[src/rtl/hack_cpu_mc_if.sv]
// Fetch and data-memory handshake bundle between the multi-cycle Hack core and its ROM/RAM.
interface hack_cpu_mc_if #(
  parameter int DATA_W = 16,
  parameter int ADDR_W = 15
);
  logic [15:0]       instruction;
  logic              instr_valid;
  logic              instr_req;
  logic [ADDR_W-1:0] instr_addr;
  logic [DATA_W-1:0] inM;
  logic              mem_ready;
  logic              rd_req;
  logic              writeM;
  logic [ADDR_W-1:0] addressM;
  logic [DATA_W-1:0] outM;

  modport master (
    output instr_req, instr_addr, rd_req, writeM, addressM, outM,
    input  instruction, instr_valid, inM, mem_ready
  );

  modport slave (
    input  instr_req, instr_addr, rd_req, writeM, addressM, outM,
    output instruction, instr_valid, inM, mem_ready
  );
endinterface

[src/rtl/hack_cpu_mc.sv]
// Multi-cycle Hack CPU with handshaked instruction fetch and data memory.
// Optional HACK_CPU_MC_PERF_CNT_EN adds retired-instruction and stall-cycle counters.
module hack_cpu_mc #(
  parameter int DATA_W = 16,
  parameter int ADDR_W = 15
) (
  input  logic              clk,
  input  logic              reset,
  hack_cpu_mc_if.master     bus,
  output logic [ADDR_W-1:0] pc,
  output logic [DATA_W-1:0] A,
  output logic [DATA_W-1:0] D,
`ifdef HACK_CPU_MC_PERF_CNT_EN
  output logic [31:0]       retired_cnt,
  output logic [31:0]       stall_cnt,
`endif
  output logic              aluNegative
);

  typedef enum logic [1:0] {
    FETCH  = 2'd0,
    EXEC   = 2'd1,
    MEM_RD = 2'd2,
    MEM_WR = 2'd3
  } state_t;

  state_t            state, state_next;
  logic [15:0]       ir, ir_next;
  logic [DATA_W-1:0] a_old, a_old_next;
  logic [DATA_W-1:0] out_reg, out_next;
  logic [DATA_W-1:0] a_next, d_next;
  logic [ADDR_W-1:0] pc_next, pc_inc;
  logic              neg_next;
  logic              commit;
  logic              retire;
  logic              instr_req_c, rd_req_c, write_c;

  logic [DATA_W-1:0] alu_x, alu_y, alu_sum, alu_out;
  logic              alu_zr, alu_ng, jump;

  // Hack ALU; the a-bit chooses memory data over the A value snapshotted at fetch
  always_comb begin
    alu_x = D;
    alu_y = ir[12] ? bus.inM : a_old;
    if (ir[11]) alu_x = '0;
    if (ir[10]) alu_x = ~alu_x;
    if (ir[9])  alu_y = '0;
    if (ir[8])  alu_y = ~alu_y;
    alu_sum = ir[7] ? (alu_x + alu_y) : (alu_x & alu_y);
    alu_out = ir[6] ? ~alu_sum : alu_sum;
    alu_zr  = (alu_out == '0);
    alu_ng  = alu_out[DATA_W-1];
    jump    = (ir[2] & alu_ng) | (ir[1] & alu_zr) | (ir[0] & ~alu_ng & ~alu_zr);
  end

  assign pc_inc = pc + ADDR_W'(1);

  always_comb begin
    state_next  = state;
    ir_next     = ir;
    a_old_next  = a_old;
    out_next    = out_reg;
    a_next      = A;
    d_next      = D;
    pc_next     = pc;
    neg_next    = aluNegative;
    commit      = 1'b0;
    retire      = 1'b0;
    instr_req_c = 1'b0;
    rd_req_c    = 1'b0;
    write_c     = 1'b0;

    case (state)
      FETCH: begin
        instr_req_c = 1'b1;
        if (bus.instr_valid) begin
          ir_next    = bus.instruction;
          a_old_next = A;
          state_next = EXEC;
        end
      end
      EXEC: begin
        if (!ir[15]) begin
          a_next     = {{(DATA_W-15){1'b0}}, ir[14:0]};
          pc_next    = pc_inc;
          retire     = 1'b1;
          state_next = FETCH;
        end else if (ir[12]) begin
          state_next = MEM_RD;
        end else begin
          commit = 1'b1;
        end
      end
      MEM_RD: begin
        rd_req_c = 1'b1;
        if (bus.mem_ready) commit = 1'b1;
      end
      MEM_WR: begin
        write_c = 1'b1;
        if (bus.mem_ready) begin
          retire     = 1'b1;
          state_next = FETCH;
        end
      end
      default: state_next = FETCH;
    endcase

    // A write to M is deferred to MEM_WR, so retirement happens there instead
    if (commit) begin
      if (ir[5]) a_next = alu_out;
      if (ir[4]) d_next = alu_out;
      pc_next  = jump ? a_old[ADDR_W-1:0] : pc_inc;
      neg_next = alu_ng;
      if (ir[3]) begin
        out_next   = alu_out;
        state_next = MEM_WR;
      end else begin
        retire     = 1'b1;
        state_next = FETCH;
      end
    end
  end

  always_ff @(posedge clk or negedge reset) begin
    if (!reset) begin
      state       <= FETCH;
      ir          <= '0;
      a_old       <= '0;
      out_reg     <= '0;
      A           <= '0;
      D           <= '0;
      pc          <= '0;
      aluNegative <= 1'b0;
    end else begin
      state       <= state_next;
      ir          <= ir_next;
      a_old       <= a_old_next;
      out_reg     <= out_next;
      A           <= a_next;
      D           <= d_next;
      pc          <= pc_next;
      aluNegative <= neg_next;
    end
  end

  // Requests are gated by reset so they drop the instant reset asserts
  assign bus.instr_req  = instr_req_c & reset;
  assign bus.rd_req     = rd_req_c & reset;
  assign bus.writeM     = write_c & reset;
  assign bus.instr_addr = pc;
  assign bus.addressM   = a_old[ADDR_W-1:0];
  assign bus.outM       = out_reg;

`ifdef HACK_CPU_MC_PERF_CNT_EN
  logic stall;
  assign stall = (instr_req_c & ~bus.instr_valid) |
                 ((rd_req_c | write_c) & ~bus.mem_ready);

  always_ff @(posedge clk or negedge reset) begin
    if (!reset) begin
      retired_cnt <= '0;
      stall_cnt   <= '0;
    end else begin
      if (retire) retired_cnt <= retired_cnt + 32'd1;
      if (stall)  stall_cnt   <= stall_cnt + 32'd1;
    end
  end
`endif

endmodule

[src/flat_wrapper.sv]
// flat-port wrapper written by rule: the top's interface ports become plain ports
module hack_cpu_mc_flat 
#(
  parameter int DATA_W = 16,
  parameter int ADDR_W = 15
)
  (clk, reset, pc, A, D, aluNegative, bus_instr_req, bus_instr_addr, bus_rd_req, bus_writeM, bus_addressM, bus_outM, bus_instruction, bus_instr_valid, bus_inM, bus_mem_ready);
  hack_cpu_mc_if #(.DATA_W(DATA_W), .ADDR_W(ADDR_W)) bus_i ();
  input  logic clk;
  input  logic reset;
  output logic [ADDR_W-1:0] pc;
  output logic [DATA_W-1:0] A;
  output logic [DATA_W-1:0] D;
  output logic aluNegative;
  output wire logic [$bits(bus_i.instr_req)-1:0] bus_instr_req;
  output wire logic [$bits(bus_i.instr_addr)-1:0] bus_instr_addr;
  output wire logic [$bits(bus_i.rd_req)-1:0] bus_rd_req;
  output wire logic [$bits(bus_i.writeM)-1:0] bus_writeM;
  output wire logic [$bits(bus_i.addressM)-1:0] bus_addressM;
  output wire logic [$bits(bus_i.outM)-1:0] bus_outM;
  input wire logic [$bits(bus_i.instruction)-1:0] bus_instruction;
  input wire logic [$bits(bus_i.instr_valid)-1:0] bus_instr_valid;
  input wire logic [$bits(bus_i.inM)-1:0] bus_inM;
  input wire logic [$bits(bus_i.mem_ready)-1:0] bus_mem_ready;
  assign bus_instr_req = bus_i.instr_req;
  assign bus_instr_addr = bus_i.instr_addr;
  assign bus_rd_req = bus_i.rd_req;
  assign bus_writeM = bus_i.writeM;
  assign bus_addressM = bus_i.addressM;
  assign bus_outM = bus_i.outM;
  assign bus_i.instruction = bus_instruction;
  assign bus_i.instr_valid = bus_instr_valid;
  assign bus_i.inM = bus_inM;
  assign bus_i.mem_ready = bus_mem_ready;
  hack_cpu_mc #(.DATA_W(DATA_W), .ADDR_W(ADDR_W)) u_core (.clk(clk), .reset(reset), .bus(bus_i), .pc(pc), .A(A), .D(D), .aluNegative(aluNegative));
endmodule
[config.mk]
export PLATFORM = ihp-sg13g2
export DESIGN_NAME = hack_cpu_mc_flat
export DESIGN_NICKNAME = d
export VERILOG_FILES = /design/src/rtl/hack_cpu_mc_if.sv /design/src/rtl/hack_cpu_mc.sv /design/src/flat_wrapper.sv
export SDC_FILE = /design/constraint.sdc
export NUM_CORES = 1
export LEC_CHECK = 0
export ABC_AREA = 1
export BUFFER_PORTS_ARGS = -buffer_cell sg13g2_buf_2
export CAP_MARGIN = 20
export CORE_ASPECT_RATIO = 1.5
export CORE_MARGIN = 20
export CORE_UTILIZATION = 45
export DETAILED_ROUTE_END_ITERATION = 8
export MAX_ROUTING_LAYER = Metal4
export PLACE_DENSITY = 0.68
export SETUP_SLACK_MARGIN = 0.2
export SLEW_MARGIN = 20
export SYNTH_ARGS = -nofsm -noshare
export SYNTH_HDL_FRONTEND = slang
export SYNTH_SLANG_ARGS = --single-unit
export TNS_END_PERCENT = 50
[constraint.sdc]
create_clock -name clk -period 4.9 [get_ports clk]
set_input_delay 0.735 -clock clk [delete_from_list [all_inputs] [get_ports clk]]
set_output_delay 0.735 -clock clk [all_outputs]
set_load 0.01 [all_outputs]
[Word level (Yosys, flattened, before mapping)]
Index checks and enable logic that the tools add are counted.
Word-level totals
  bits in registers: 98
  output and inout port bits: 97
  word-level logic and storage cells: 70
Cells by class
  add/sub/neg operators: 2
  equality and inequality tests: 7
  muxes and demuxes: 29
  bitwise operators: 15
  reduce and logical (&&, ||, !) cells: 9
Operator list (number)
  $mux 16: 11
  $mux 15: 4
  $not 16->16: 3
  $add 16x16->16: 1
  $and 16x16->16: 1
  $logic_not 16->1: 1
  $add 15x1->15 const B: 1
  $mux 2: 6
  $reduce_and 2->1: 4
  $and 1x1->1: 7
  $mux 1: 6
  $ne 3x2->1 const B: 2
  $pmux 2 s3: 1
  $eq 2x2->1 const B: 2
  $ne 4x4->1 const B: 1
  $reduce_and 4->1: 1
  $reduce_bool 4->1: 1
  $eq 2x1->1 const B: 1
  $logic_not 2->1: 1
  $ne 2x2->1 const B: 1
  $not 1->1: 2
  $or 1x1->1: 2
  $pmux 1 s2: 1
  $reduce_bool 2->1: 1

[Depth between registers and ports, before layout]
Gate-level depths: netlist of the first run.
  depth in word-level cells: 14
  mapped depth: 37

[Least setup slack after synthesis of the first run]
OpenSTA, ideal clock, no wires.
  path type: input-to-reg
  from: input bus_inM[2]
  to: register u_core.pc[10] (netlist: u_core.bus.instr_addr[10])
  library setup time: 0.119 ns
  arrival: 2.662 ns
  slack: 2.119 ns
  cell stages on the path: 27
  path buffers: 2
  path through: nand2b_1 > nand3_1 > xnor2_1 > xnor2_1 > nand2_2 > nand2_2 > nand2_2 > nand2_2 > nand2_1 > nand2_2 > xnor2_1 > nand3_1 > nor2_1 > nand3_1 > nor2_1 > nand2_1 > nor2_2 > nand2_1 > nor2_1 > nor2b_2 > nand4_1 > nand3_1 > buf_4 > buf_8 > nand3_1 > nand3_1 > nand2_1
On the way
  longest elaborated chain between the ends: 14
RTL lines
  from (decl): line flat_wrapper.sv:23  | input wire logic [$bits(bus_i.inM)-1:0] bus_inM;
  $mux 16 (*): line hack_cpu_mc.sv:44  | alu_y = ir[12] ? bus.inM : a_old;
  $mux 16 (*): line hack_cpu_mc.sv:47  | if (ir[9]) alu_y = '0;
  $not 16->16: line hack_cpu_mc.sv:48  | if (ir[8]) alu_y = ~alu_y;
  $mux 16 (*): line hack_cpu_mc.sv:48
  $add 16x16->16 or $and 16x16->16 (tied branches): line hack_cpu_mc.sv:49  | alu_sum = ir[7] ? (alu_x + alu_y) : (alu_x & alu_y);
  $mux 16 (*): line hack_cpu_mc.sv:49
  $not 16->16: line hack_cpu_mc.sv:50  | alu_out = ir[6] ? ~alu_sum : alu_sum;
  $mux 16 (*): line hack_cpu_mc.sv:50
  $logic_not 16->1 or $not 1->1 (tied branches): line hack_cpu_mc.sv:51, hack_cpu_mc.sv:53
  $and 1x1->1 or $not 1->1 (tied branches): line hack_cpu_mc.sv:53  | jump = (ir[2] & alu_ng) | (ir[1] & alu_zr) | (ir[0] & ~alu_ng & ~alu_zr);
  $or 1x1->1 or $and 1x1->1 (tied branches): line hack_cpu_mc.sv:53
  $or 1x1->1 (*): line hack_cpu_mc.sv:53
  $mux 15 (*): line hack_cpu_mc.sv:112  | pc_next = jump ? a_old[ADDR_W-1:0] : pc_inc;
  $mux 15 (*): line hack_cpu_mc.sv:109  | if (commit) begin
  to (signal assigned): line hack_cpu_mc.sv:141  | pc <= pc_next;
  to (decl): line hack_cpu_mc.sv:10  | output logic [ADDR_W-1:0] pc,
Every way passes the cells marked *; elsewhere a longest branch is shown, timed or not.
A chain may end at the register's enable or synchronous reset.

[Worst setup path in the final report of the first run]
  from: register u_core.ir[12]
  to: register u_core.pc[10] (netlist: u_core.bus.instr_addr[10])
On the way
  longest elaborated chain between the ends: 14
RTL lines
  from (decl): line hack_cpu_mc.sv:28  | logic [15:0] ir, ir_next;
  from (signal assigned): line hack_cpu_mc.sv:136  | ir <= ir_next;
  $mux 16: line hack_cpu_mc.sv:44
  $mux 16: line hack_cpu_mc.sv:47
  $not 16->16: line hack_cpu_mc.sv:48
  $mux 16: line hack_cpu_mc.sv:48
  $add 16x16->16 or $and 16x16->16 (tied branches): line hack_cpu_mc.sv:49
  $mux 16: line hack_cpu_mc.sv:49
  $not 16->16: line hack_cpu_mc.sv:50
  $mux 16: line hack_cpu_mc.sv:50
  $logic_not 16->1 or $not 1->1 (tied branches): line hack_cpu_mc.sv:51, hack_cpu_mc.sv:53
  $and 1x1->1 or $not 1->1 (tied branches): line hack_cpu_mc.sv:53
  $or 1x1->1 or $and 1x1->1 (tied branches): line hack_cpu_mc.sv:53
  $or 1x1->1: line hack_cpu_mc.sv:53
  $mux 15: line hack_cpu_mc.sv:112
  $mux 15: line hack_cpu_mc.sv:109
Several ways; a longest one is shown, not always the timed one.

==> impl_results.md, run 1 <==
* CTS resizes at 0
* Crit end category: flip-flop
* Tapcell Cnt at 0
* IO Count at 133
* Row count at 49
* Syn nets at 800
* Yosys warnings at 1
* Worst path depth at 30
* Cell family with most CP delay: simple AND/OR/NAND/NOR gates
* Worst r2r dst: u_core.bus.instr_addr[10]
* Final Max Tran Viols at 0
* Vias in the first global route at approximately 5,400
* Most frequent cells in the layout: buf_2, nand2_1, dfrbpq_1, nor2_1, nand3_1
* Antenna violations before repair at 0
* CTS buffer count at 17
* Worst Hold Depth at 2
* Die area at between 0.03 and 0.04 sq mm
* Clock slew at reported path FFs at 0.03 ns
* Fin Setup TNS at 0 ns
* Clock sink total at 98
* First-pass GRT wire length at 37,000 microns
* Total global-route track usage at roughly an eighth
* H-tree levels at 4
* Fmax at roughly 290 MHz
* Endpoint, Worst Hold: u_core.aluNegative
* CP Launch Type: flip-flop
* Post-DP HPWL at roughly 20,000 microns
* Reg area at a little under 0.005 sq mm
* Post-synthesis sequential area ratio at 43.6%
* Diodes inserted at 0
* CTS tree: built
* Post-Syn Instances at around 760
* Worst path buffer plus inverter count at 4
* Die Ht at 232 microns
* Hold_sp: u_core.aluNegative
* Initial DRC count at between 300 and 400
* Routed Antenna Nets at 0
* Post-CTS Hold Fix Bufs at 0
* Fin crit period at 3.50 ns
* Syn Std Cell Area at 0.0110 sq mm
* Final-report hold violation count at 0
* Placer Congestion at about 0.66
* Worst path most repeated cell: nand2_1
* Syn-to-layout area delta at 16.5%
* Yosys reg bits at 98
* Max-fanout violation count at 1
* Worst R2R Path Depth at 30
* Initial core utilization at 46.7%
* Root Driver: buf_8
* Worst EP arrival at approximately 3.7 ns
* Via-per-instance ratio at around 5.7
* Crit share post-route at just over 70%
* Core ar. at around 0.024 sq mm
* Port bufs at about 130
* Slew HR at 84.6%
* Max_cap viols at 0
* Wire per inst at 26.3 microns
* Worst-path fanout max at 8
* NumNets Final at 945
* Total grt overflow at 0
* Largest net degree at the start of global routing at 17
* Critical Path RT at between 5 and 6 ns
* Avg Cell Area, Syn at 14.4 sq um
* TritonRoute pass-1 iters at 4
* Reg2Reg Launch Point: u_core.ir[12]
* Fraction of layout cells with a size suffix above 1 at around a fifth
* Slew @ Worst Pin at 0.386 ns
* Worst Hold Class: flip-flop to flip-flop
* Commonest non-fill, non-tap cell in the layout: buf_2
* Crit-path slowest cell: buf_1
* Drt drc at 0
* Number of fillers in the final layout at ~1,400
* RSZ-0062 raised after global routing: false
* Footprint of the multi-input gates at between 0.005 and 0.006 sq mm
* Worst path max stage delay at 0.32 ns
* Finish-stage setup viols at 0
* Status: finished with violations
* Worst skew pair latency at around 0.3 ns
* CP Class: flip-flop to flip-flop
* Failing checks: fanout limit
* Post-CTS Setup Repair Bufs at 0
* Die Wd at ~170 microns
* Reg2reg setup slack at about 1.4 ns
* DR vias at 5,277
* Final Skew at 0.00908 ns
* WL final at about 24,000 microns
* Clk buf depth at 2
* Post-synth cell types at 33
-- Yosys cell counts, drive strengths merged --
cell    number  area, sq um
nor2        78          577
and2         7         63.5
nand4        1         10.9
a221oi       1         14.5
nor3         8         72.6
nor2b        3         38.1
mux2        20          363
dfrbpq      98         4800
or2          2         18.1
nand2b       9         87.1
o21ai       38          345
nand2      153         1200
a22oi        7         75.9
and3         1         12.7
buf         66          646
xor2         3         43.5
a21o         1         12.7
xnor2       68          987
nand3       73          662
a21oi       64          586
inv         63          396
-- metal layers --
layer / vias up / GRT usage [%] / routed length, microns
Metal5: - / - / 0
Metal4: 0 / 0.0924 / 858
Metal3: 115 / 13.2 / 10900
Metal2: 2347 / 21.5 / 12600
Metal1: 2815 / - / -
-- state kept, by name, summed over array words and instances, names as in the netlist --
register	count
u_core.a_old	16
u_core.bus.instr_addr	15
u_core.ir	16
u_core.bus.outM	16
u_core.state	2
u_core.A	16
u_core.aluNegative	1
u_core.D	16
-- worst max-delay path by stage --
stage / from / end / slack (ns)
floorplan: bus_inM[2] / u_core.bus.instr_addr[10] / 2.12
global placement: bus_inM[2] / u_core.bus.instr_addr[10] / 1.41
detailed placement: bus_inM[2] / u_core.bus.instr_addr[10] / 1.36
CTS: u_core.ir[12] / u_core.bus.instr_addr[10] / 1.41
global route: u_core.ir[12] / u_core.bus.instr_addr[11] / 1.09
finish: u_core.ir[12] / u_core.bus.instr_addr[10] / 1.40
-- cell type report --
type                       instances  area share, %
clock buffer                      17           5.84
clock inverter                    14          0.594
inverter                          63           3.08
multi-input combinational        537           40.3
sequential                        98           37.4
timing repair buffer             192           12.7
-- logic make-up (layout without fill, tap and decap cells) --
kind of cell / count (synthesis) / count (layout) / share of synthesized area, %
multiplexers: 20 / 20 / 3.30
AO/OA/AOI/OAI: 111 / 111 / 9.39
AND/OR/NAND/NOR: 335 / 335 / 24.9
buffers and inverters: 129 / 286 / 9.46
XOR/XNOR: 71 / 71 / 9.36
flip-flops: 98 / 98 / 43.6
-- stage by stage --
stage	util, %	setup slack, ns	instances	instance area (sq um)	hold WS (ns)
global route	54.4	1.09	921	12800	0.314
floorplan	-	2.12	764	11000	0.280
CTS	54.4	1.41	921	12800	0.301
finish	54.4	1.40	921	12800	0.297
detailed placement	50.9	1.36	890	12000	0.291
global placement	50.9	1.41	890	12000	0.281
-- tightest hold or removal path, cell delays in order (launching register included) --
cell and delay, ns:
dfrbpq_1 0.18, inv_1 0.03, a21oi_1 0.05
Power of run 1 is not shown: default switching activity piles up to over one toggle a cycle in this logic, so the estimate is an artifact.
==> inputs of run 2 (changes only) <==
--- a/config.mk
+++ b/config.mk
@@ -13,7 +13,7 @@
 export CORE_UTILIZATION = 45
 export DETAILED_ROUTE_END_ITERATION = 8
 export MAX_ROUTING_LAYER = Metal4
-export PLACE_DENSITY = 0.68
+export PLACE_DENSITY = 0.7
 export SETUP_SLACK_MARGIN = 0.2
 export SLEW_MARGIN = 20
 export SYNTH_ARGS = -nofsm -noshare
==> constraint.sdc (replaced) <==
create_clock -name clk -period 3.1 [get_ports clk]
set_input_delay 0.465 -clock clk [delete_from_list [all_inputs] [get_ports clk]]
set_output_delay 0.465 -clock clk [all_outputs]
set_load 0.01 [all_outputs]
==> run 2 against run 1 <==
The flow still finishes with violations (fanout limit). Die area stayed put. Routed wire length is 3.0% higher. Utilization rose by 1.8 points. Via count is 5.2% higher. Critical path depth increased by 2. Worst hold slack gained 0.00061 ns. Count of clock-buffer cells in the layout did not move. Design area up 3.4%. Global-route usage is 0.17 points higher. Non-clock buffer count up 43. Critical endpoint is now u_core.bus.instr_addr[7].
==> impl_results.md, run 2 (synthesized netlist as in run 1, its figures left out) <==
* Status: finished with violations
* Failing checks: fanout limit
* Clock slew at reported path FFs at 0.03 ns
* Clk buf depth at 2
* Fin Setup TNS at 0 ns
* Root Driver: buf_8
* Vias in the first global route at approximately 5,400
* Crit share post-route at 88.7%
* Slew HR at approximately 85%
* Total grt overflow at 0
* Max-fanout violation count at 1
* Wire per inst at 25.9 microns
* Tapcell Cnt at 0
* WL final at about 25,000 microns
* Diodes inserted at 0
* DR vias at about 5,600
* Placer Congestion at a little under 0.7
* Hold Slack at 0.297 ns
* Worst skew pair latency at 0.30 ns
* Number of fillers in the final layout at 1,348
* Via-per-instance ratio at 5.76
* Fmax at around 360 MHz
* Final Skew at 0.00299 ns
* Initial DRC count at 268
* Crit-path slowest cell: dfrbpq_2
* Worst Hold Class: flip-flop to flip-flop
* Critical Path RT at 3.28 ns
* Clock sink total at 98
* Crit end category: flip-flop
* CTS tree: built
* Drt drc at 0
* Worst EP arrival at around 3 ns
* Largest net degree at the start of global routing at 17
* Worst-path fanout max at 8
* RSZ-0062 raised after global routing: true
* CP Class: flip-flop to flip-flop
* NumNets Final at approximately 1,000
* Antenna violations before repair at 0
* Routed Antenna Nets at 0
* CTS buffer count at 17
* Die Wd at around 170 microns
* Most frequent cells in the layout: buf_2, nand2_1, dfrbpq_1, buf_1, nor2_1
* Port bufs at around 130
* TritonRoute pass-1 iters at 5
* CP Launch Type: flip-flop
* Final Max Tran Viols at 0
* Initial core utilization at a little under half
* Row count at between 40 and 50
* Fraction of layout cells with a size suffix above 1 at between 20% and 30%
* Total global-route track usage at about an eighth
* Worst path max stage delay at 0.27 ns
* Die area at roughly 0.04 sq mm
* Die Ht at about 230 microns
* Max_cap viols at 0
* Syn-to-layout area delta at 20.4%
* Finish-stage setup viols at 0
* Post-CTS Hold Fix Bufs at 0
* Final-report hold violation count at 0
* Fin crit period at 2.75 ns
* H-tree levels at 4
* IO Count at 133
* Post-DP HPWL at approximately 20,000 microns
* Slew @ Worst Pin at around 0.37 ns
* Core ar. at 0.0236 sq mm
* Commonest non-fill, non-tap cell in the layout: buf_2
* First-pass GRT wire length at roughly 37,000 microns
## run 2: cell types whose count changed in the layout (fill, tap and decap cells not counted)
cell,change
buf_1,+31
buf_2,+5
buf_4,+5
nand2_1,-4
nand2_2,+4
dfrbpq_1,-2
dfrbpq_2,+2
buf_16,+1
buf_8,+1
nand2b_1,-1
nand2b_2,+1
## run 2: layout make-up
class	count	area, sq um	share of cell area [%]
multi-input combinational	537	5190	39.1
sequential	98	4800	36.2
timing repair buffer	235	2040	15.4
clock buffer	17	749	5.65
inverter	63	396	2.98
clock inverter	14	76.2	0.575
## run 2: per-stage QoR
step	utilization (%)	setup WS, ns	instances	instance area, sq um
after floorplan	-	0.589	764	11000
after global placement	51.5	0.192	907	12100
after detailed placement	51.5	0.168	907	12100
after CTS	55.0	0.281	938	13000
after global routing	56.3	0.137	964	13300
final	56.3	0.350	964	13300
## run 2: critical path, delay by kind of cell (launching register included)
kind	cells	cell delay, ns
AO/OA/AOI/OAI	1	0.10
buffers and inverters	3	0.30
flip-flops	1	0.27
AND/OR/NAND/NOR	27	1.84
XOR/XNOR	1	0.14
## run 2: final timing paths
kind                                         start                       end  slack, ns  cells past startpoint
worst max-delay path                 u_core.ir[12]  u_core.bus.instr_addr[7]       0.35                     32
min in group asynchronous                    reset          u_core.a_old[15]       0.57                      2
worst min-delay path            u_core.aluNegative        u_core.aluNegative       0.30                      2
worst min register to register  u_core.aluNegative        u_core.aluNegative       0.30                      2
worst max register to register       u_core.ir[12]  u_core.bus.instr_addr[7]       0.35                     32
max in group asynchronous                    reset        u_core.bus.outM[8]       1.80                      5
## run 2: metal layers
layer	vias up	wire [microns]	GRT usage, %
Metal5	-	0	-
Metal4	0	1040	0.0578
Metal3	166	11000	13.3
Metal2	2480	12900	22.1
Metal1	2905	-	-
## run 2: timing repair
item / 4_1_cts / 5_1_grt
endpoints found under the setup margin: 4 / 15
pin swaps: 0 / 30
setup buffers: 0 / 26
gates cloned: 0 / 0
resized for setup: 1 / 18
Power of run 2 is left out for the same reason.
